<file path="src/rtl/mux_sel_arb.sv">
// mux_sel_arb: round-robin A/B arbiter driving registered select sl, with break-before-make gap and 1-deep output register.
// Define SEL_LOCK_EN to add a lock input that holds the current select.
module mux_sel_arb #(
   parameter int DW        = 8,
   parameter int MAX_BURST = 4,
   parameter int GAP_CYC   = 1
) (
   input  logic          clk,
   input  logic          rst_n,
   input  logic          req_a,
   input  logic [DW-1:0] data_a,
   output logic          grant_a,
   input  logic          req_b,
   input  logic [DW-1:0] data_b,
   output logic          grant_b,
   output logic          sl,
   output logic          out_valid,
   output logic [DW-1:0] out_data,
   input  logic          out_ready
`ifdef SEL_LOCK_EN
   ,
   input  logic          lock
`endif
);
   localparam int BW = $clog2(MAX_BURST + 1);
   localparam int GW = $clog2(GAP_CYC + 1);
   localparam logic [1:0] IDLE = 2'd0;
   localparam logic [1:0] OWN  = 2'd1;
   localparam logic [1:0] GAP  = 2'd2;
   logic [1:0]    state;
   logic          last_owner;
   logic [BW-1:0] burst_cnt, cnt_nx;
   logic [GW-1:0] gap_cnt;
   logic          lk, req_own, req_oth, grant, win, burst_hit;
`ifdef SEL_LOCK_EN
   assign lk = lock;
`else
   assign lk = 1'b0;
`endif
   always_comb begin
      req_own   = sl ? req_b : req_a;
      req_oth   = sl ? req_a : req_b;
      grant     = (state == OWN) & req_own & (~out_valid | out_ready);
      grant_a   = grant & ~sl;
      grant_b   = grant & sl;
      cnt_nx    = burst_cnt + BW'(grant);
      burst_hit = cnt_nx == BW'(MAX_BURST);
      // on contention the side that did not own last wins
      win       = (req_a & req_b) ? ~last_owner : req_b;
   end
   always_ff @(posedge clk or negedge rst_n)
      if (!rst_n) begin
         state      <= IDLE;
         sl         <= 1'b0;
         last_owner <= 1'b1;
         out_valid  <= 1'b0;
         out_data   <= '0;
         burst_cnt  <= '0;
         gap_cnt    <= '0;
      end else begin
         out_valid <= grant | (out_valid & ~out_ready);
         if (grant) out_data <= sl ? data_b : data_a;
         case (state)
            IDLE:
               if (lk ? req_own : (req_a | req_b)) begin
                  if (lk || win == sl) state <= OWN;
                  else begin
                     state   <= GAP;
                     sl      <= ~sl;
                     gap_cnt <= '0;
                  end
               end
            OWN:
               if (!req_own) begin
                  last_owner <= sl;
                  burst_cnt  <= '0;
                  if (req_oth && !lk) begin
                     state   <= GAP;
                     sl      <= ~sl;
                     gap_cnt <= '0;
                  end else state <= IDLE;
               end else if (burst_hit) begin
                  burst_cnt <= '0;
                  if (req_oth && !lk) begin
                     state      <= GAP;
                     sl         <= ~sl;
                     gap_cnt    <= '0;
                     last_owner <= sl;
                  end
               end else burst_cnt <= cnt_nx;
            GAP:
               if (gap_cnt == GW'(GAP_CYC - 1)) begin
                  state     <= req_own ? OWN : IDLE;
                  burst_cnt <= '0;
               end else gap_cnt <= gap_cnt + GW'(1);
            default: state <= IDLE;
         endcase
      end
endmodule

</file>
<file path="config.mk">
export PLATFORM = ihp-sg13g2
export DESIGN_NAME = mux_sel_arb
export DESIGN_NICKNAME = d
export VERILOG_FILES = /design/src/rtl/mux_sel_arb.sv
export SDC_FILE = /design/constraint.sdc
export NUM_CORES = 1
export LEC_CHECK = 0
export CAP_MARGIN = 20
export CORE_MARGIN = 25
export CORE_UTILIZATION = 25
export DETAILED_ROUTE_END_ITERATION = 7
export DONT_BUFFER_PORTS = 1
export PLACE_DENSITY_LB_ADDON = 0.08
export SYNTH_ARGS = -nofsm -noshare
export SYNTH_HDL_FRONTEND = slang
export SYNTH_SLANG_ARGS = --single-unit
</file>
<file path="constraint.sdc">
create_clock -name clk -period 1.75 [get_ports clk]
set_clock_uncertainty 0.1 [all_clocks]
set_input_delay 0.175 -clock clk [delete_from_list [all_inputs] [get_ports clk]]
set_output_delay 0.175 -clock clk [all_outputs]
set_load 0.02 [all_outputs]
</file>
* After elaboration in Yosys (flattened, before gate mapping)
Index checks and enable logic that the tools add are counted.
Word-level totals: flip-flop bits (word level) 17, input bits 21, output and inout bits 12, logic and storage cells 75
Cells by class: add/sub/neg operators 2, equal/unequal tests 11, multiplexer cells 33, bitwise gates (word level) 13, reduce and logical (&&, ||, !) cells 9
Operators by type and width (number):
- 2-to-1 mux 1 bit | 18
- 2-to-1 mux 2 bit | 7
- AND reduction 4 bit | 3
- 2-to-1 mux 3 bit | 3
- 2-to-1 mux 8 bit | 1
- AND 1 bit | 6
- != test 2 bit, second input constant | 3
- != test 3 bit, second input constant | 2
- one-hot mux 2 bit (3 select lines) | 1
- one-hot mux 3 bit (2 select lines) | 1
- != test 2 x 1 -> 1 bit, second input constant | 2
- NOT 1 bit | 4
- nonzero test 2 bit | 2
- adder 3 x 1 -> 3 bit | 1
- equality test 3 bit, second input constant | 1
- OR 1 bit | 3
- one-hot mux 1 bit (3 select lines) | 1
- AND reduction 3 bit | 1
- nonzero test 3 bit | 1
- equality test 2 x 1 -> 1 bit, second input constant | 1
- equality test 2 bit, second input constant | 1
- logical NOT 2 bit | 1
- one-hot mux 1 bit (2 select lines) | 1
- AND reduction 2 bit | 1
- 2 further kinds | 2

* Depth between registers and ports, before layout
Gate-level depths: netlist of run 1.
depth in word-level cells 8, mapped depth 5, depth with buffers taken out 5

* Least setup slack after synthesis of run 1
Ideal clock, no wire load.
path type register to output, from register sl, to output port grant_a, arrival time 0.916 ns, required time 1.475 ns, path slack 0.559 ns, cell stages (with the launch flop) 6, path buffers 2, cell sequence dfrbpq_1 > mux2_1 > nand3_1 > buf_2 > buf_4 > nor2_1
On the way: word-level cells in the longest chain between the ends 4, elaborated cells on any way between the ends 5, those cells by class mux (1); bitwise (4)
RTL lines:
- start: declaration | line 16 | output logic sl,
- start signal: assignment | line 69 | sl <= ~sl;
- start signal: assignment | line 79 | sl <= ~sl;
- start signal: assignment | line 86 | sl <= ~sl;
- 2-to-1 mux 1 bit | line 41 | req_own = sl ? req_b : req_a;
- AND 1 bit (2 in series) | line 43 | grant = (state == OWN) & req_own & (~out_valid | out_ready);
- AND 1 bit * | line 44 | grant_a = grant & ~sl;
- end: declaration | line 12 | output logic grant_a,
Every way passes the cells marked *; elsewhere a longest branch is shown, timed or not.

* Worst setup path after layout of run 1
from register state[0], to output port grant_b
On the way: word-level cells in the longest chain between the ends 4
RTL lines:
- start: declaration | line 30 | logic [1:0] state;
- start signal: assignment | line 93 | state <= req_own ? OWN : IDLE;
- equality test 2 x 1 -> 1 bit | line 43
- AND 1 bit (2 in series) | line 43
- AND 1 bit | line 45 | grant_b = grant & sl;
- end: declaration | line 15 | output logic grant_b,
No other way between the ends.

==> results.cfg, run 1 <==
[timing]
fmaxAchievable_mhz = 748
hold_viol = 0
fin_crit_sh_pct = 76.4
tightest_slew_ns = 0.246
setup_viol = 0
period_needed_ns = 1.34
finalSetupTns_ns = 0
relSlewSlack_pct = 90.2
rsz0062_at_grt = no
drv_slew = 0
fanout_violations = 0

[global_routing]
grtUsagemetal4_pct = 0
grtUsagemetal3_pct = 5.09
busiest_layer = Metal2
grt-ovfl-total = 0
grt_pass1_vias = 799
grt_pass1_wl_um = 5920
grt_max_degree = 10
gr-usage-metal2_pct = 8.22
antenna_found_initial = 0
track_usage_pct = 3.24

[clocking]
insertion_delay_ns = 0.19
cts-hold-fix-buffers = 2
cts_buffers = 5
clock-root-buffer = buf_4
clk_pin_slew_worst_paths_ns = 0.04
cts_resized = 0
h-tree-depth = 2
clk_path_buf_depth = 2
clock-sinks = 16
cts_tree = done
cts_setup_buffers = 0

[cells_and_area]
multi_input_area_um2 = 813
fin_area_um2 = 1770
regArea_um2 = 784
fin_cells = 119
antenna_cells = 0
drive_gt1_share_pct = 5.04
layout.nets = 142
syn_to_final_growth_pct = 7.14
final_core_util_pct = 27.6
nFillCells = 446
layout_common_cells = o21ai_1, nand2_1, dfrbpq_1
layout_commonest_cell = o21ai_1

[yosys]
syn_area_per_cell_um2 = 15.1
syn-num-nets = 130
synth_area_um2 = 1650
yosysSeqAreaShare_pct = 47.5
synth_cell_type_count = 22
yosysWarnings = 1
ys_ff_latch = 16
syn_inst = 109

[floorplan]
nWellTaps = 0
coreArea_um2 = 6400
die_area_um2 = 17200
die_x_um = 131
start_util_pct = 25.8
row_count = 21
die_h_um = 131
pin_count = 33

[worst_setup_path]
critical-path-max-stage-delay_ns = 0.24
reg2reg_depth = 6
critPathKind = flip-flop to primary output
path_cells = nor2b_2 -> nand3_1 -> buf_1 -> nor2_1
end_kind = primary output
worst-endpoint-arrival_ns = 1.06
critPathLaunchType = flip-flop
cp.required_ns = 1.47
crit_slowest_cell = dfrbpq_1
worst-path-max-fanout = 8

[detailed_routing]
ant_nets = 0
totalWireLength_um = 3840
post_drt_wl_per_cell_um = 32.3
drc = 0
drtIter0Drc = 26
drtPass1Iterations = 2
vias = 744
vias_per_cell = 6.25

[pwr]
p_total_mw = 1.45
p_leak_nw = 293
powerDensity_nw_per_um2 = 819
ir_drop_uv = 4220

[placement]
port_buffers = 0
place_inst = 111
place_area_um2 = 1660
post-dp-hpwl_um = 3040
gp_congestion = 0.484

[outcome]
status = completed

[job]
max_cap_violations = 0

[min_path]
holdPathStages = 2
min-delay-path-class = input port to flip-flop
==> path summary, 6_finish.rpt <==
check                              from           end  slack (ns)
hold / removal                data_a[1]   out_data[1]        0.05
max in group asynchronous         rst_n     out_valid        0.85
setup / recovery               state[0]       grant_b        0.41
min in group asynchronous         rst_n      state[0]        0.38
setup reg to reg              out_valid    last_owner        0.45
hold reg to reg            burst_cnt[2]  burst_cnt[2]        0.21
==> layer usage <==
layer	routed length, um	part of all wire [%]
Metal2	2180	57
Metal3	1650	43
Metal4	7	0.18
Metal5	0	0
==> synth_stat cells <==
master     n  area, um^2
nand3_1    1        9.07
mux2_1     4        72.6
xnor2_1    2        29.0
a221oi_1   1        14.5
and3_1     2        25.4
and2_1    11        99.8
nand2_1   16         116
a21oi_1   11        99.8
dfrbpq_1  16         784
buf_4      1        14.5
buf_2      1        9.07
nor2b_1    5        45.4
nor3_1     1        9.07
xor2_1     1        14.5
nand2b_1   3        27.2
o21ai_1   20         181
nor2b_2    1        12.7
buf_1      2        14.5
a22oi_1    1        10.8
or2_1      1        9.07
inv_1      3        16.3
nor2_1     5        36.3
==> per-stage QoR <==
| step | setup slack [ns] | hold slack (ns) |
|---|---|---|
| final | 0.412 | 0.0478 |
| after global routing | 0.306 | 0.0509 |
| after CTS | 0.381 | 0.0372 |
| after detailed placement | 0.422 | 0.185 |
| after global placement | 0.470 | 0.185 |
| after floorplan | 0.559 | 0.172 |
==> kinds of logic after synthesis <==
| group | synth area share [%] |
|---|---|
| compound gates | 18.6 |
| buf+inv | 3.30 |
| xor+xnor | 2.64 |
| simple gates | 23.6 |
| flops | 47.5 |
| mux | 4.40 |
==> flip-flops by register name, summed over array words and instances, names as in the netlist <==
register / cells
out_valid: 1
last_owner: 1
sl: 1
burst_cnt: 3
state: 2
out_data: 8
==> power by group <==
part	internal [mW]	total [mW]	switching, mW
clock network	0.105	0.191	0.0865
logic	0.174	0.410	0.236
registers	0.706	0.847	0.141
==> layout make-up <==
type | instances | area share (%)
Sequential cell | 16 | 44.3
Inverter | 3 | 0.923
Multi-Input combinational cell | 86 | 45.9
Clock buffer | 5 | 4.10
Timing Repair Buffer | 9 | 4.72
==> critical path, delay by kind of cell (launching register included) <==
family / cells / cell delay [ns]
flops: 1 / 0.24
simple gates: 3 / 0.48
buf+inv: 1 / 0.16
No activity file was read; power rests on OpenSTA's default activity.
==> inputs of run 2 (changes only) <==
==> constraint.sdc (replaced) <==
create_clock -name clk -period 1.31 [get_ports clk]
set_clock_uncertainty 0.1 [all_clocks]
set_input_delay 0.131 -clock clk [delete_from_list [all_inputs] [get_ports clk]]
set_output_delay 0.131 -clock clk [all_outputs]
set_load 0.02 [all_outputs]
==> run 2 against run 1 <==
Against the previous run: clock power grew 33%; design area grew 11%; wire length grew 1.5%; critical path type unchanged; highest routed layer unchanged.
==> results.cfg, run 2 (synthesis results as in run 1) <==
[outcome]
status = completed

[global_routing]
track_usage_pct = 3.17
grt_pass1_wl_um = 5770
grt_max_degree = 17
antenna_found_initial = 0
grt-ovfl-total = 0
grt_pass1_vias = 798

[cells_and_area]
antenna_cells = 0
layout.nets = 159
nFillCells = 455
top_regs = out_data (8), burst_cnt (3), state (2)
layout_commonest_cell = o21ai_1
largest_register_ffs = 8
regMostFlops = out_data
drive_gt1_share_pct = 8.09
layout_common_cells = o21ai_1, nand2_1, dfrbpq_1
syn_to_final_growth_pct = 19.0

[timing]
drv_slew = 0
finalSetupTns_ns = 0
hold_viol = 0
setup_viol = 0
fin_crit_sh_pct = 92.9
period_needed_ns = 1.22
relSlewSlack_pct = 90.0
fmaxAchievable_mhz = 822
tightest_slew_ns = 0.250
fanout_violations = 0
rsz0062_at_grt = no

[floorplan]
coreArea_um2 = 6400
die_area_um2 = 17200
nWellTaps = 0
start_util_pct = 25.8
die_x_um = 131
die_h_um = 131
row_count = 21
pin_count = 33

[pwr]
netSwitchingPower_uw = 637
power_frac_clock_pct = 12.7
p_leak_nw = 283
pwr-share-seq_pct = 55.7
ir_drop_uv = 5330
switching_share_pct = 31.8
p_total_mw = 2.00
combPwrFrac_pct = 31.7
powerDensity_nw_per_um2 = 1020
p_int_mw = 1.37

[clocking]
cts_tree = done
h-tree-depth = 2
insertion_delay_ns = 0.18
clk_path_buf_depth = 2
clk_pin_slew_worst_paths_ns = 0.04
cts_buffers = 5
clock-sinks = 16
clock-root-buffer = buf_4

[worst_setup_path]
path_cells = nor2b_2 -> nand3_1 -> buf_2 -> nor2_1 -> buf_2
critPathKind = flip-flop to primary output
crit_family = simple AND/OR/NAND/NOR gates
worst-path-max-fanout = 8
crit_top_cell = buf_2
crit_slowest_cell = dfrbpq_2
end_kind = primary output
critical-path-max-stage-delay_ns = 0.22
worst-endpoint-arrival_ns = 0.99
critPathBufInv = 2
cp.required_ns = 1.08
critPathLaunchType = flip-flop

[detailed_routing]
post_drt_wl_per_cell_um = 28.7
drtIter0Drc = 18
drc = 0
totalWireLength_um = 3900
ant_nets = 0
vias_per_cell = 5.77
vias = 785
drtPass1Iterations = 3

[placement]
port_buffers = 0
gp_congestion = 0.488
post-dp-hpwl_um = 2940

[job]
max_cap_violations = 0

[min_path]
min-delay-path-class = input port to flip-flop
-- run 2: timing repair --
item                                   CTS  global route
hold buffers                             9             0
pin swaps                                0             1
resized for setup                        2             1
setup endpoints to repair                2             2
cloned                                   0             0
setup buffers                            0             3
endpoints found under the hold margin   24             0
-- run 2: area by class of cell --
type	instances	area (um^2)	area share [%]
inverters	3	16.3	0.831
flip-flops and latches	16	786	40.0
clock buffers	5	72.6	3.69
repair buffers	26	278	14.1
multi-input cells	86	813	41.4
-- run 2: power by group through the flow --
stage	Sequential (mW)	Clock (mW)	Combinational (mW)
2_1_floorplan	1.11	0	0.431
3_3_place_gp	1.12	0	0.597
3_5_place_dp	1.13	0	0.599
4_1_cts	1.12	0.270	0.627
5_1_grt	1.14	0.292	0.721
6_report	1.12	0.254	0.635
-- run 2: worst min-delay path, cell delays in order --
cell	delay, ns
and2_1	0.06
a21oi_1	0.04
o21ai_1	0.05
-- run 2: path summary, 6_finish.rpt --
path	startpoint	endpoint	slack (ns)	cells after the start
worst max-delay path	state[0]	grant_b	0.09	5
worst min register to register	burst_cnt[2]	burst_cnt[2]	0.20	2
worst min-delay path	data_b[3]	out_data[3]	0.03	3
max in group asynchronous	rst_n	out_data[6]	0.17	3
worst max register to register	state[0]	last_owner	0.16	6
min in group asynchronous	rst_n	out_valid	0.34	1
-- run 2: stage by stage --
step / instances / cell area (um^2) / worst slack, ns / utilization (%) / hold slack, ns
finish: 136 / 1970 / 0.0936 / 30.7 / 0.0345
global route: 136 / 1970 / 0.00392 / 30.7 / 0.0225
CTS: 131 / 1930 / 0.000418 / 30.1 / 0.0230
detailed placement: 117 / 1700 / 0.0844 / 26.6 / 0.139
global placement: 117 / 1700 / 0.121 / 26.6 / 0.141
floorplan: 109 / 1650 / 0.163 / - / 0.128
-- run 2: routing by layer --
metal / GRT usage, % / wire length [um]
Metal3: 5.29 / 1640
Metal4: 0 / 12
Metal2: 7.64 / 2250
Metal5: 0 / 0
==> inputs of run 3 (changes only) <==
--- a/config.mk
+++ b/config.mk
@@ -5,6 +5,7 @@
 export SDC_FILE = /design/constraint.sdc
 export NUM_CORES = 1
 export LEC_CHECK = 0
+export ABC_AREA = 1
 export CAP_MARGIN = 20
 export CORE_MARGIN = 25
 export CORE_UTILIZATION = 25
==> run 3 against run 2 <==
Against the previous run: clock power is 13% higher; worst setup slack worse by 0.11 ns; sequential power hardly changed; hold slack worse by 0.015 ns; critical path type is now flip-flop to flip-flop; the flow now finishes with violations (setup timing); combinational power is 4.9% higher; design area is 14% higher; via count is 11% higher; critical endpoint is now sl; non-clock buffer count is 16 higher; synthesized cell count is 5.5% higher; clock-buffer cell count is 3 higher; global-route usage hardly changed; flip-flop and latch count stayed put.
==> results.cfg, run 3 <==
[cells_and_area]
fin_area_um2 = 2240
syn_to_final_growth_pct = 33.7
final_core_util_pct = 34.7
antenna_cells = 0
layout.nets = 183
top_regs = out_data (8), burst_cnt (3), state (2)
regMostFlops = out_data
drive_gt1_share_pct = 16.0
layout_commonest_cell = nand2_1
layout_common_cells = nand2_1, buf_1, dlygate4sd3_1
largest_register_ffs = 8

[worst_setup_path]
critPathLaunchType = flip-flop
crit_top_cell = nand2_2
critical-path-max-stage-delay_ns = 0.23
cp.required_ns = 1.28
reg2reg_depth = 12
path_cells = inv_8 -> nand2_2 -> buf_2 -> a21oi_2 -> nand4_1 -> nand2_1 -> nand2_2 -> nand2_2 -> nand2_2 -> nand3_1 -> nand2_1 -> nand2_1
reg2reg_setup_slack_ns = -0.02
critPathBufInv = 2
crit_family = simple AND/OR/NAND/NOR gates
cp-startpoint = sl
crit_slowest_cell = dfrbpq_2
timing.rr.end = sl
cp-endpoint = sl
cp_num_cells = 12
worst-path-max-fanout = 5
end_kind = flip-flop
critPathKind = flip-flop to flip-flop
r2r-start = sl
worst-endpoint-arrival_ns = 1.30

[timing]
drv_slew = 0
fin_crit_sh_pct = 101
layout_setup_ws_ns = -0.0181
tightest_slew_ns = 0.263
rsz0062_at_grt = yes
relSlewSlack_pct = 89.5
fanout_violations = 0
fmaxAchievable_mhz = 753
period_needed_ns = 1.33
hold_viol = 0
setup_viol = 1

[placement]
place_area_um2 = 1770
gp_congestion = 0.527
dpl_worst_slack_ns = 0.0292
port_buffers = 0
post-dp-hpwl_um = 2940

[floorplan]
coreArea_um2 = 6440
row_count = 21
die_area_um2 = 17400
start_util_pct = 26.0
die_x_um = 132
pin_count = 33
nWellTaps = 0
die_h_um = 132

[clocking]
insertion_delay_ns = 0.18
clock-sinks = 16
clock-root-buffer = buf_4
cts_tree = done
clk_path_buf_depth = 2
clk_pin_slew_worst_paths_ns = 0.04
cts_buffers = 5
h-tree-depth = 2

[global_routing]
grt_max_degree = 17
grt_pass1_vias = 907
grt-ovfl-total = 0
track_usage_pct = 3.15
grt_pass1_wl_um = 5850
antenna_found_initial = 0

[detailed_routing]
post_drt_wl_per_cell_um = 24.5
metal2_length_um = 2070
totalWireLength_um = 3990
metal3_length_um = 1860
routed.top_layer = Metal4
vias_per_cell = 5.33
drtPass1Iterations = 4
drc = 0
vias = 868
ant_nets = 0
wl_metal4_um = 50
drtIter0Drc = 46

[pwr]
ir_drop_uv = 7910
p_leak_nw = 274
pwr-share-seq_pct = 53.6
p_int_mw = 1.42
powerDensity_nw_per_um2 = 918
netSwitchingPower_uw = 636
combPwrFrac_pct = 32.5
power_frac_clock_pct = 13.9
switching_share_pct = 31.0
p_total_mw = 2.05

[min_path]
min-delay-path-class = input port to flip-flop

[yosys]
synth_area_um2 = 1670
yosysWarnings = 1
syn-num-nets = 136
synth_cell_type_count = 21
syn_area_per_cell_um2 = 14.5
ys_top_cells_by_area = dfrbpq_1, nand2_1, nand3_1
synth_top_area_share_pct = 46.9
yosysTopAreaCell = dfrbpq_1
synth_flop_cell = dfrbpq_1
syn_inst = 115
synth_most_common_cell = nand2_1
yosysSeqAreaShare_pct = 46.9
yosys-top-cells-count = nand2_1, dfrbpq_1, nand3_1, inv_1, o21ai_1
ys_ff_latch = 16

[outcome]
violations = setup timing
status = finished with violations

[job]
max_cap_violations = 0
## run 3: area by class of cell
class | instances | area, um^2
clock buffer | 8 | 94.3
multi-input combinational | 85 | 760
sequential | 16 | 786
timing repair buffer | 42 | 517
inverter | 12 | 79.8
fill | 434 | 4200
## run 3: worst min-delay path by stage
stage / to / cells after the start / startpoint
after floorplan: burst_cnt[0] / 0 / rst_n
after global placement: out_data[7] / 0 / rst_n
after detailed placement: out_data[7] / 0 / rst_n
after CTS: out_valid / 2 / out_ready
after global routing: out_valid / 2 / out_ready
final: out_valid / 2 / out_ready
## run 3: worst reg2reg max path, stage delays in order, from the launching register on
cell and delay (ns):
dfrbpq_2 0.23, inv_8 0.03, nand2_2 0.05, buf_2 0.08, a21oi_2 0.08, nand4_1 0.18
nand2_1 0.10, nand2_2 0.07, nand2_2 0.05, nand2_2 0.07, nand3_1 0.07, nand2_1 0.06
nand2_1 0.04
## run 3: power by group through the flow
stage                     combinational [mW]  clock (mW)  sequential (mW)
final                                  0.666       0.286             1.10
after detailed placement               0.578           0             1.12
after global routing                   0.747       0.322             1.12
after floorplan                        0.464           0             1.09
after global placement                 0.594           0             1.12
after CTS                              0.635       0.298             1.11
## run 3: through the flow
stage          TNS [ns]  hold slack [ns]  cells
2_1_floorplan         0            0.128    115
3_3_place_gp          0            0.139    126
3_5_place_dp          0            0.140    126
4_1_cts               0           0.0161    154
5_1_grt          -0.454           0.0243    163
6_report        -0.0181           0.0196    163
## run 3: per-layer routing
metal   global-route usage [%]  vias up
Metal1                       -      480
Metal2                    7.60      380
Metal3                    5.25        8
Metal4                       0        0
Metal5                       0        -
## run 3: cell families after synthesis
kind of cell	count (synthesis)	share of synthesized area [%]
compound gates	12	7.48
xor+xnor	2	1.74
buf+inv	14	7.92
flops	16	46.9
simple gates	71	36.0
## run 3: timing repair
action / CTS / global route
endpoints found under the hold margin: 24 / 0
cloned: 0 / 0
setup buffers: 3 / 7
hold buffers: 17 / 0
endpoints found under the setup margin: 2 / 6
gates resized for setup: 2 / 2
pin swaps: 0 / 10
